--- src/rtl/id_hazard_scoreboard_pkg.sv ---
// rtl/id_hazard_scoreboard_pkg.sv - shared codes for the ID hazard/forwarding scoreboard
package id_hazard_scoreboard_pkg;

    typedef enum logic {
        WCLASS_ALU  = 1'b0,
        WCLASS_LOAD = 1'b1
    } wclass_e;

    localparam logic [1:0] FWD_SEL_REGFILE = 2'd0;
    localparam logic [1:0] FWD_SEL_LAST    = 2'd1;
    localparam logic [1:0] FWD_SEL_LAST2   = 2'd2;
    localparam logic [1:0] FWD_SEL_LAST3   = 2'd3;

    // Map a producer age onto the forward-select code of the stage holding it
    function automatic logic [1:0] fwd_from_age(input int age);
        case (age)
            1:       return FWD_SEL_LAST;
            2:       return FWD_SEL_LAST2;
            3:       return FWD_SEL_LAST3;
            default: return FWD_SEL_REGFILE;
        endcase
    endfunction

endpackage

--- src/rtl/id_hazard_scoreboard_entry.sv ---
// rtl/id_hazard_scoreboard_entry.sv - one register's pending-write tracker (busy, age, class)
module hazard_sb_entry
    import id_hazard_scoreboard_pkg::*;
#(
    parameter int AGE_W      = 2,
    parameter int PIPE_DEPTH = 3
) (
    input  logic             clk,
    input  logic             rst,
    input  logic             freeze,
    input  logic             flush,
    input  logic             set,
    input  wclass_e          set_class,
    output logic             busy,
    output logic [AGE_W-1:0] age,
    output wclass_e          wclass
);

    // Flush beats freeze; a new producer overwrites the old one; otherwise age until retired
    always_ff @(posedge clk or negedge rst) begin
        if (!rst) begin
            busy   <= 1'b0;
            age    <= '0;
            wclass <= WCLASS_ALU;
        end else if (flush) begin
            busy   <= 1'b0;
            age    <= '0;
            wclass <= WCLASS_ALU;
        end else if (!freeze) begin
            if (set) begin
                busy   <= 1'b1;
                age    <= AGE_W'(1);
                wclass <= set_class;
            end else if (busy) begin
                if (age == AGE_W'(PIPE_DEPTH)) begin
                    busy <= 1'b0;
                    age  <= '0;
                end else begin
                    age <= age + AGE_W'(1);
                end
            end
        end
    end

endmodule

--- src/rtl/id_hazard_scoreboard.sv ---
// rtl/id_hazard_scoreboard.sv - ID-stage stall and forward-select scoreboard
module id_hazard_scoreboard
    import id_hazard_scoreboard_pkg::*;
#(
    parameter int REG_AW     = 4,
    parameter int NUM_SRC    = 2,
    parameter int PIPE_DEPTH = 3,
    parameter int ALU_READY  = 1,
    parameter int LOAD_READY = 2
) (
    input  logic                      clk,
    input  logic                      rst,
    input  logic                      hsi_freeze,
    input  logic                      hsi_flush,
    input  logic                      hsi_issue_valid,
    input  logic [REG_AW-1:0]         hsi_wreg,
    input  logic                      hsi_wclass,
    input  logic [NUM_SRC*REG_AW-1:0] hsi_src_addr,
    output logic                      hso_stall,
    output logic [NUM_SRC*2-1:0]      hso_fwd_sel,
    output logic [2**REG_AW-1:0]      hso_busy_mask
);

    localparam int NUM_REG = 2**REG_AW;
    localparam int AGE_W   = $clog2(PIPE_DEPTH + 1);
    localparam logic [REG_AW-1:0] REG_INVALID = '1;

    logic [NUM_REG-1:0] busy_vec;
    logic [AGE_W-1:0]   age_arr   [NUM_REG];
    wclass_e            class_arr [NUM_REG];
    logic [REG_AW-1:0]  src_addr  [NUM_SRC];
    logic               issue_eff;

    assign issue_eff = hsi_issue_valid & ~hso_stall & ~hsi_freeze & ~hsi_flush
                     & (hsi_wreg != REG_INVALID);

    genvar gi;
    generate
        for (gi = 0; gi < NUM_REG - 1; gi++) begin : g_entry
            hazard_sb_entry #(
                .AGE_W      (AGE_W),
                .PIPE_DEPTH (PIPE_DEPTH)
            ) u_entry (
                .clk       (clk),
                .rst       (rst),
                .freeze    (hsi_freeze),
                .flush     (hsi_flush),
                .set       (issue_eff && (hsi_wreg == REG_AW'(gi))),
                .set_class (wclass_e'(hsi_wclass)),
                .busy      (busy_vec[gi]),
                .age       (age_arr[gi]),
                .wclass    (class_arr[gi])
            );
        end
        for (gi = 0; gi < NUM_SRC; gi++) begin : g_src
            assign src_addr[gi] = hsi_src_addr[gi*REG_AW +: REG_AW];
        end
    endgenerate

    // The invalid register is never tracked, so its slot reads as permanently idle
    assign busy_vec[NUM_REG-1]  = 1'b0;
    assign age_arr[NUM_REG-1]   = '0;
    assign class_arr[NUM_REG-1] = WCLASS_ALU;

    assign hso_busy_mask = busy_vec;

    // Per-source lookup against the registered table: forward when ready, stall otherwise
    always_comb begin
        hso_stall   = 1'b0;
        hso_fwd_sel = '0;
        for (int s = 0; s < NUM_SRC; s++) begin
            if ((src_addr[s] != REG_INVALID) && busy_vec[src_addr[s]]) begin
                if (int'(age_arr[src_addr[s]]) >=
                    ((class_arr[src_addr[s]] == WCLASS_LOAD) ? LOAD_READY : ALU_READY)) begin
                    hso_fwd_sel[s*2 +: 2] = fwd_from_age(int'(age_arr[src_addr[s]]));
                end else begin
                    hso_stall = 1'b1;
                end
            end
        end
    end

endmodule

--- config.mk ---
export PLATFORM = asap7
export DESIGN_NAME = id_hazard_scoreboard
export DESIGN_NICKNAME = d
export VERILOG_FILES = /design/src/rtl/id_hazard_scoreboard_pkg.sv /design/src/rtl/id_hazard_scoreboard_entry.sv /design/src/rtl/id_hazard_scoreboard.sv
export SDC_FILE = /design/constraint.sdc
export NUM_CORES = 1
export LEC_CHECK = 0
export BUFFER_PORTS_ARGS = -buffer_cell BUFx2_ASAP7_75t_R
export CAP_MARGIN = 20
export CORE_MARGIN = 1
export CORE_UTILIZATION = 55
export CORNER = WC
export CTS_BUF_LIST = BUFx8_ASAP7_75t_R
export DETAILED_ROUTE_END_ITERATION = 10
export GPL_TIMING_DRIVEN = 0
export PLACE_DENSITY = 0.75
export SKIP_CTS_REPAIR_TIMING = 1
export SLEW_MARGIN = 20
export SYNTH_ARGS = -nofsm -noshare
export SYNTH_HDL_FRONTEND = slang
export SYNTH_HIERARCHICAL = 1
export SYNTH_MINIMUM_KEEP_SIZE = 0
export SYNTH_SLANG_ARGS = --single-unit
--- constraint.sdc ---
# times in ps, capacitances in fF
create_clock -name clk -period 880 [get_ports clk]
set_input_delay 176 -clock clk [delete_from_list [all_inputs] [get_ports clk]]
set_output_delay 176 -clock clk [all_outputs]
set_load 5 [all_outputs]
* Word-level counts from Yosys, hierarchy flattened
Index checks and enable logic that the tools add are counted.
** Storage, ports and cells
- Register bits after elaboration :: 60
- Bits of input ports :: 18
- Output and inout bits :: 21
- Logic and storage cells :: 415
** Cells by class
- $add $sub $neg :: 15
- $lt $le $gt $ge :: 6
- Equal/unequal tests :: 39
- Muxes and demuxes :: 223
- Bitwise operators :: 9
- Reduce and logical (&&, ||, !) cells :: 78
** Operators by type and width (count)
- $mux W2 :: 85
- $mux W1 :: 130
- $reduce_and A2 Y1 :: 30
- $reduce_bool A3 Y1 :: 15
- $eq A2 B2 Y1 const B :: 19
- $add A2 B1 Y2 const B :: 15
- $reduce_bool A2 Y1 :: 15
- $eq A4 B4 Y1 const B :: 7
- $logic_and A1 B1 Y1 :: 17
- $bmux W1 S4 :: 4
- $bmux W2 S4 :: 2
- $eq A4 B3 Y1 const B :: 4
- $ne A4 B4 Y1 const B :: 3
- $pmux W2 S3 :: 2
- $ge A5 B5 Y1 const B :: 2
- $lt A4 B5 Y1 const B :: 2
- $not A4 Y5 :: 2
- $eq A4 B2 Y1 const B :: 2
- $and A1 B1 Y1 :: 4
- $eq A2 B1 Y1 const B :: 2
- $eq A4 B1 Y1 const B :: 1
- $ge A2 B2 Y1 :: 2
- $logic_not A4 Y1 :: 1
- $not A1 Y1 :: 3
- $ne A2 B1 Y1 const B :: 1

* Depth between registers and ports, before layout
Gate-level depths: netlist of run 1.
- Depth after elaboration :: 19
- Mapped depth :: 13
- Depth with buffers taken out :: 10

* Modules after synthesis
Netlist of run 1, hierarchy kept.
** Modules (own cells, without submodules)
- hazard_sb_entry :: instances 15, cells each 25, area an instance 3.368 µm², seq. area each 1.516 µm²
- id_hazard_scoreboard :: instances 1, cells each 254, area an instance 24.553 µm², seq. area each 0.000 µm²

* Worst setup path before layout of run 1
Ideal clock, no wire load.
- Kind :: input to output
- From :: input port hsi_src_addr[5]
- To :: output port hso_stall
- Arrival time :: 518.6 ps
- Required time :: 704.0 ps
- Slack :: 185.4 ps
- Stages :: 9
- Path buffers :: 2
- Cell sequence :: BUFx6f -> INVx3 -> AND2x2 -> OA211x2 -> OR4x1 -> AO31x2 -> OA22x2 -> BUFx6f -> INVx2
** Between the ends
- Cells in the longest elaborated chain, start to end :: 8
- Elaborated cells on any way between the ends :: 16
- Classes of those cells :: order compare: 2; eq/ne: 1; mux: 11; bitwise: 1; reduce/logical: 1
** RTL lines
- start, declared :: line id_hazard_scoreboard.sv:18 : input logic [NUM_SRC*REG_AW-1:0] hsi_src_addr,
- $not A4 Y5 (implied by the code) :: line id_hazard_scoreboard.sv:73, id_hazard_scoreboard.sv:74
- $bmux W1 S4 :: line id_hazard_scoreboard.sv:74 : ((class_arr[src_addr[s]] == WCLASS_LOAD) ? LOAD_READY : ALU_READY)) begin
- $mux W1 (implied by the code) (2 in a row) :: line id_hazard_scoreboard.sv:74
- $mux W2 :: line id_hazard_scoreboard.sv:74
- $ge A2 B2 Y1 :: line id_hazard_scoreboard.sv:73 : if (int'(age_arr[src_addr[s]]) >=
- $mux W1 :: line id_hazard_scoreboard.sv:73
- $mux W1 (*) :: line id_hazard_scoreboard.sv:72 : if ((src_addr[s] != REG_INVALID) && busy_vec[src_addr[s]]) begin
- end, declared :: line id_hazard_scoreboard.sv:19 : output logic hso_stall,
Every way passes the cells marked *; elsewhere a longest branch is shown, timed or not. The select of a mux whose other input is x is not followed.

* Worst setup path in the final report of run 1
- From :: input port hsi_src_addr[0]
- To :: output port hso_stall
** Between the ends
- Cells in the longest elaborated chain, start to end :: 10
- Elaborated cells on any way between the ends :: 18
- Classes of those cells :: order compare: 2; eq/ne: 1; mux: 13; bitwise: 1; reduce/logical: 1
** RTL lines (line)
- $not A4 Y5 (implied by the code) :: id_hazard_scoreboard.sv:73, id_hazard_scoreboard.sv:74
- $bmux W1 S4 :: id_hazard_scoreboard.sv:74
- $mux W1 (implied by the code) (2 in a row) :: id_hazard_scoreboard.sv:74
- $mux W2 :: id_hazard_scoreboard.sv:74
- $ge A2 B2 Y1 :: id_hazard_scoreboard.sv:73
- $mux W1 :: id_hazard_scoreboard.sv:73
- $mux W1 (*) :: id_hazard_scoreboard.sv:72
- $mux W1 :: id_hazard_scoreboard.sv:73
- $mux W1 (*) :: id_hazard_scoreboard.sv:72
Marked as above.

==> results of run 1 <==
-- path summary, 6_finish.rpt --
| check | startpoint | endpoint | slack (ps) | cells past startpoint |
|---|---|---|---|---|
| worst min register to register | g_entry[9].u_entry/age[1] | g_entry[9].u_entry/age[1] | 102 | 1 |
| worst max-delay path | hsi_src_addr[0] | hso_stall | 86 | 11 |
| worst max register to register | g_entry[14].u_entry/busy | g_entry[2].u_entry/age[0] | 240 | 12 |
| min in group clk | g_entry[9].u_entry/age[1] | g_entry[9].u_entry/age[1] | 102 | 1 |
| max in group asynchronous | rst | g_entry[2].u_entry/wclass | 716 | 2 |
| worst min-delay path | rst | g_entry[0].u_entry/wclass | 97 | 1 |
-- power by group through the flow --
| stage | combinational, µW | clock, µW | sequential [µW] |
|---|---|---|---|
| CTS | 29.3 | 57.3 | 34.8 |
| global placement | 27.8 | 0 | 35.6 |
| floorplan | 19.9 | 0 | 35.6 |
| global route | 30.8 | 59.8 | 34.8 |
| finish | 29.5 | 56.8 | 34.8 |
| detailed placement | 29.2 | 0 | 35.6 |
-- cell families after synthesis --
group / Yosys count / share of synthesized area, %
AOI/OAI and AO/OA: 214 / 33.2
buffers and inverters: 180 / 16.2
DFF: 60 / 30.3
other: 16 / 0.932
and+or+nand+nor: 159 / 19.4
-- registers in the layout, summed over array words and instances (netlist names) --
signal	cells
g_entry.u_entry/age	30
g_entry.u_entry/busy	15
g_entry.u_entry/wclass	15
-- cell usage after synthesis, types with 18 or more instances --
| cell type | count |
|---|---|
| AO21x1 | 46 |
| AOI211x1 | 19 |
| BUFx2 | 20 |
| BUFx6f | 21 |
| DFFASRHQNx1 | 60 |
| INVx1 | 81 |
| INVx2 | 34 |
| NAND2x1 | 57 |
| NOR2x1 | 43 |
| OA211x2 | 70 |
| OA21x2 | 39 |
| OR4x1 | 18 |
-- worst max-delay path, stage by stage --
cell and delay (ps):
BUFx2 35, BUFx6f 44, NAND2x1 17, OA211x2 54
OA21x2 40, OR4x1 64, AO31x2 36, OA22x2 53
BUFx6f 40, INVx2 14, BUFx2 41
-- final cells by class --
| type | instances | area (µm²) |
|---|---|---|
| plain buffers | 49 | 5.48 |
| clock buffers | 10 | 1.75 |
| clock inverters | 6 | 0.379 |
| fillers | 752 | 46.3 |
| inverters | 131 | 6.69 |
| multi-input cells | 373 | 39.5 |
| flip-flops and latches | 60 | 22.7 |
| well taps | 84 | 2.45 |
| tie cells | 61 | 2.67 |
| repair buffers | 38 | 3.70 |
-- routing by layer --
layer | track usage [%] | vias up | wire (µm)
M1 | - | 2231 | -
M3 | 22.4 | 394 | 831
M2 | 25.5 | 3223 | 627
M6 | 0 | 0 | 0
M4 | 2.48 | 43 | 174
M7 | 0 | - | 0
M5 | 3.12 | 0 | 38
-- through the flow --
| step | power (µW) | std cells | setup WS (ps) | utilization, % |
|---|---|---|---|---|
| floorplan | 55.5 | 674 | 185 | - |
| global placement | 63.3 | 792 | 98.8 | 62.3 |
| detailed placement | 64.8 | 796 | 94.1 | 63.2 |
| CTS | 121 | 812 | 93.2 | 64.8 |
| global route | 125 | 812 | 79.1 | 64.8 |
| finish | 121 | 812 | 86.5 | 64.8 |
==> metrics.md, run 1 <==
| Metric | Value |
|---|---|
| Status | `completed` |
| Vias per cell | `7.25` |
| Die X | `~14 µm` |
| RSZ-0062 raised after global routing | `false` |
| Htree depth | `3` |
| Layout Skew | `4.86 ps` |
| Max VDD drop | `between 0.0006 and 0.0007 V` |
| DR WL/cell | `2.06 µm` |
| Endpoint type of the worst setup path | `output port` |
| Grt ovf | `0` |
| First-pass GRT wire length | `2650 µm` |
| Clock sinks | `60` |
| Clock-pin slew on the worst setup and hold paths | `~21 ps` |
| Most frequent cells in the layout | `INVx1, OA211x2, DFFASRHQNx1, TIEHIx1, NAND2x1` |
| Nets | `roughly 740` |
| Total track usage | `~11%` |
| Cell Rows | `42` |
| TritonCTS clock tree | `built` |
| Comb pwr share | `around 24%` |
| Fmax | `roughly 1300 MHz` |
| Die area | `~190 µm²` |
| Max Cap Viol | `0` |
| Psw | `roughly 43 µW` |
| Gate count after technology mapping | `roughly 630` |
| Async SR Flop Fraction | `100%` |
| Power Dens Cells | `1420 mW/mm²` |
| Port-buffer cells | `34` |
| Design area | `85.3 µm²` |
| Sw Share | `35.4%` |
| Critical path startpoint category | `input port` |
| Routed WL | `between 1500 and 2000 µm` |
| Most common cell after layout, fill and taps aside | `INVx1` |
| Synth top area share | `between 30 and 40%` |
| Worst Path Max Fanout | `10` |
| DP Wirelength | `about 1300 µm` |
| Clock buffer depth | `2` |
| Internal power | `between 70 and 80 µW` |
| Actual slew at the worst max-slew pin | `between 200 and 250 ps` |
| Slew Limit Fails | `0` |
| FF+latch count, synth | `60` |
| Register area share after synthesis | `30.3%` |
| Core area | `approximately 130 µm²` |
| Synth warn | `47` |
| Syn Area/Cell | `~0.12 µm²` |
| GPL Wtd Cong | `between 0.6 and 0.7` |
| DR iter-0 viols | `~140` |
| Largest area contributor in the netlist | `DFFASRHQNx1` |
| Largest net degree at the start of global routing | `47` |
| Pre-antenna DRT Iters | `5` |
| Final ANT Viol Nets | `0` |
| Post-synthesis cell area | `about 75 µm²` |
| Clock power share | `between 40% and 50%` |
| Proportion of layout cells with a drive suffix above 1 | `about two fifths` |
| Worst slew margin | `slightly below 30%` |
| Final setup viols | `0` |
| Initial core utilization | `a little under three fifths` |
| Crit share post-route | `around 90%` |
| # IOs | `39` |
| DRC errors left | `0` |
| Clk Latency, worst-skew pair | `approximately 77 ps` |
| Area delta synth->final | `13.7%` |
| Required @ worst endpoint | `~700 ps` |
| Chip Height | `around 14 µm` |
| Top_reg_cell synth | `DFFASRHQNx1` |
| Setup TNS Final | `0 ps` |
| CTS buffer count | `9` |
| Hold Path Class | `input port to asynchronous set/reset pin` |
| Diodes inserted | `0` |
| Synth unique cells | `32` |
| Vias in the first global route | `5,415` |
| WHS | `about 97 ps` |
| Area after DPL | `between 80 and 90 µm²` |
| WP data arrival | `around 620 ps` |
| Leakage | `between 1 and 1.5 µW` |
| Root Buffer Master | `BUFx8` |
| Via count | `slightly below 6,000` |
| Flop pwr share | `between 20% and 30%` |
| Classification of the worst setup path | `input port to output port` |
| Final-report hold violation count | `0` |
| Fin crit period | `roughly 790 ps` |
| Area contributors post-synth | `DFFASRHQNx1, OA211x2, NAND2x1` |
(Power assumes the default switching activity.)
==> inputs of run 2 (changes only) <==
--- a/config.mk
+++ b/config.mk
@@ -13,5 +13,5 @@
 export CTS_BUF_LIST = BUFx8_ASAP7_75t_R
 export DETAILED_ROUTE_END_ITERATION = 10
-export GPL_TIMING_DRIVEN = 0
+export HOLD_SLACK_MARGIN = 6.0
 export PLACE_DENSITY = 0.75
 export SKIP_CTS_REPAIR_TIMING = 1
==> constraint.sdc (replaced) <==
# times in ps, capacitances in fF
create_clock -name clk -period 880 [get_ports clk]
set_input_delay 176 -clock clk [delete_from_list [all_inputs] [get_ports clk]]
set_output_delay 176 -clock clk [all_outputs]
set_load 0.5 [all_outputs]
==> run 2 against run 1 <==
Compared with the run above:
- sequential power is essentially flat
- first-iteration DRC count is 11% higher
- non-clock buffer count shrank 42
- power about the same
- register-to-register slack improved by 5 ps
- die area did not move
- utilization shrank 4.2 points
- final area is 6.5% lower
- clock-buffer cell count increased by 2
- largest power group unchanged
==> metrics.md, run 2 (synthesis results as in run 1) <==
| Metric | Value |
|---|---|
| Clock-pin slew on the worst setup and hold paths | `20 ps (about the same)` |
| Final-report hold violation count | `0 (unchanged)` |
| Max incr delay on CP | `66 ps (+2 ps)` |
| Initial core utilization | `57.0% (unchanged)` |
| Register with the most flip-flops | `g_entry.u_entry/age` |
| Nets | `699 (-5.7%)` |
| Clock sinks | `60 (unchanged)` |
| Post-Route Utilization | `60.6% (-4.2 points)` |
| DP Wirelength | `1240 µm (-4.4%)` |
| Worst Path Buf+Inv | `4 (-1)` |
| DR iter-0 viols | `153 (+11%)` |
| Diodes inserted | `0 (unchanged)` |
| Cell Rows | `42 (unchanged)` |
| Fill cells | `744 (-1.1%)` |
| Total track usage | `10.2% (-0.77 points)` |
| Power Dens Cells | `1520 mW/mm² (+6.9%)` |
| Via count | `5,703 (-3.2%)` |
| Largest regs | `g_entry.u_entry/age (30), g_entry.u_entry/busy (15), g_entry.u_entry/wclass (15)` |
| Crit share post-route | `90.2% (about the same)` |
| Die area | `187 µm² (unchanged)` |
| First-pass GRT wire length | `2490 µm (-6.0%)` |
| Reg-to-reg slack, setup | `245 ps (+5 ps)` |
| Worst slew margin | `35.9% (+7.0 points)` |
| DR WL M4 | `178 µm (+2.3%)` |
| Pre-antenna DRT Iters | `4 (-1)` |
| Clock buffer depth | `2 (unchanged)` |
| Required @ worst endpoint | `704 ps (about the same)` |
| Core area | `132 µm² (unchanged)` |
| Critical path startpoint category | `input port` |
| M3 WL | `771 µm (-7.2%)` |
| TritonCTS clock tree | `built` |
| # IOs | `39 (unchanged)` |
| Area delta synth->final | `6.27%` |
| DRC errors left | `0 (unchanged)` |
| Layout Skew | `4.26 ps (-0.593 ps)` |
| Fmax | `1260 MHz (about the same)` |
| Grt ovf | `0 (unchanged)` |
| R2R depth | `10 (-2)` |
| Clk Latency, worst-skew pair | `77 ps (about the same)` |
| Max VDD drop | `0.000751 V (+12%)` |
| Power consumption | `121 µW (about the same)` |
| Vias in the first global route | `5,075 (-6.3%)` |
| FF-to-FF Start | `g_entry[1].u_entry/age[1]` |
| DRT M2 WL | `595 µm (-5.1%)` |
| Status | `completed` |
| Die X | `13.7 µm (unchanged)` |
| Most used cell, CP | `BUFx2` |
| Worst Hold End | `g_entry[2].u_entry/age[1]` |
| Setup TNS Final | `0 ps (unchanged)` |
| Port-buffer cells | `37 (+8.8%)` |
| Hold Crit Start | `g_entry[2].u_entry/age[1]` |
| Endpoint type of the worst setup path | `output port` |
| Slowest CP cell | `OA22x2` |
| Final ANT Viol Nets | `0 (unchanged)` |
| Proportion of layout cells with a drive suffix above 1 | `36.3% (-3.4 points)` |
| Reg2reg end | `g_entry[3].u_entry/age[0]` |
| Most common cell after layout, fill and taps aside | `INVx1` |
| GPL Wtd Cong | `0.652 (+0.88%)` |
| Htree depth | `3 (unchanged)` |
| Actual slew at the worst max-slew pin | `205 ps (-22.3 ps)` |
| Design area | `79.8 µm² (-6.5%)` |
| Leakage | `0.887 µW (-17%)` |
| Chip Height | `13.7 µm (unchanged)` |
| CP delay by family, top | `compound AO/OA/AOI/OAI gates` |
| Slew Limit Fails | `0 (unchanged)` |
| DR WL/cell | `2.06 µm (about the same)` |
| Classification of the worst setup path | `input port to output port` |
| Vias per cell | `7.41 (+2.1%)` |
| Routed WL | `1590 µm (-5.1%)` |
| WP data arrival | `618 ps (about the same)` |
| Number of flip-flops in the largest register | `30 (unchanged)` |
| WHS | `103 ps (+6.78 ps)` |
| RSZ-0062 raised after global routing | `false` |
| Final setup viols | `0 (unchanged)` |
| CTS buffer count | `9 (unchanged)` |
| Worst hold path cell count | `1` |
| Area after DPL | `77.4 µm² (-6.9%)` |
| Crit-path cells | `BUFx2 -> BUFx6f -> NAND2x1 -> OA211x2 -> AOI211x1 -> AO32x1 -> AO31x2 -> OA22x2 -> INVx2 -> BUFx2` |
| Hold Path Class | `flop to flop` |
| Max Cap Viol | `0 (unchanged)` |
| Fin crit period | `794 ps (+0.578 ps)` |
| Most frequent cells in the layout | `INVx1, OA211x2, DFFASRHQNx1, TIEHIx1, NAND2x1` |
| Largest net degree at the start of global routing | `35 (-26%)` |
| Worst Path Max Fanout | `22 (+12)` |
| Root Buffer Master | `BUFx8` |
==> run 2: cell types whose count changed in the layout (fill, tap and decap cells not counted), moves of 3 or more <==
cell,previous run,this run
BUFx6f,21,1
BUFx2,51,40
BUFx12f,3,0
BUFx4f,3,0
==> run 2: stage by stage <==
| stage | cells | setup WS (ps) |
|---|---|---|
| final | 770 | 85.9 |
| after global placement | 754 | 103 |
| after global routing | 770 | 77.6 |
| after CTS | 770 | 96.3 |
| after detailed placement | 754 | 98.4 |
| after floorplan | 674 | 192 |
==> run 2: cell type report <==
cell class	instances	area (µm²)	share of cell area, %
inverters	131	6.69	8.39
clock buffers	12	2.10	2.63
multi-input cells	373	39.5	49.5
clock inverters	4	0.262	0.329
tie cells	61	2.67	3.34
flip-flops and latches	60	22.7	28.5
well taps	84	2.45	3.07
repair buffers	45	3.41	4.28
==> run 2: report_power, final <==
group          switching [µW]  total (µW)  internal [µW]  leakage (µW)
logic                    15.8        25.0           8.44         0.736
registers               0.222        34.8           34.5         0.107
clock network            24.1        61.3           37.1        0.0431
total                    40.1         121           80.0         0.887
==> run 2: metal layers <==
metal  GRT usage [%]  share of wire (%)  up-vias
M3              20.2                 49      404
M5              3.10                2.5        0
M7                 0                  0        -
M2              23.9                 38     3110
M4              2.77                 11       42
M6                 0                  0        0
M1                 -                  -     2147
==> run 2: how the worst max path moves through the flow <==
stage / from / endpoint / depth (start not counted)
floorplan: hsi_src_addr[5] / g_entry[10].u_entry/age[0] / 12
global placement: hsi_src_addr[4] / hso_stall / 10
detailed placement: hsi_src_addr[4] / hso_stall / 10
CTS: hsi_src_addr[4] / hso_stall / 10
global route: hsi_src_addr[4] / hso_stall / 10
finish: hsi_src_addr[4] / hso_stall / 10
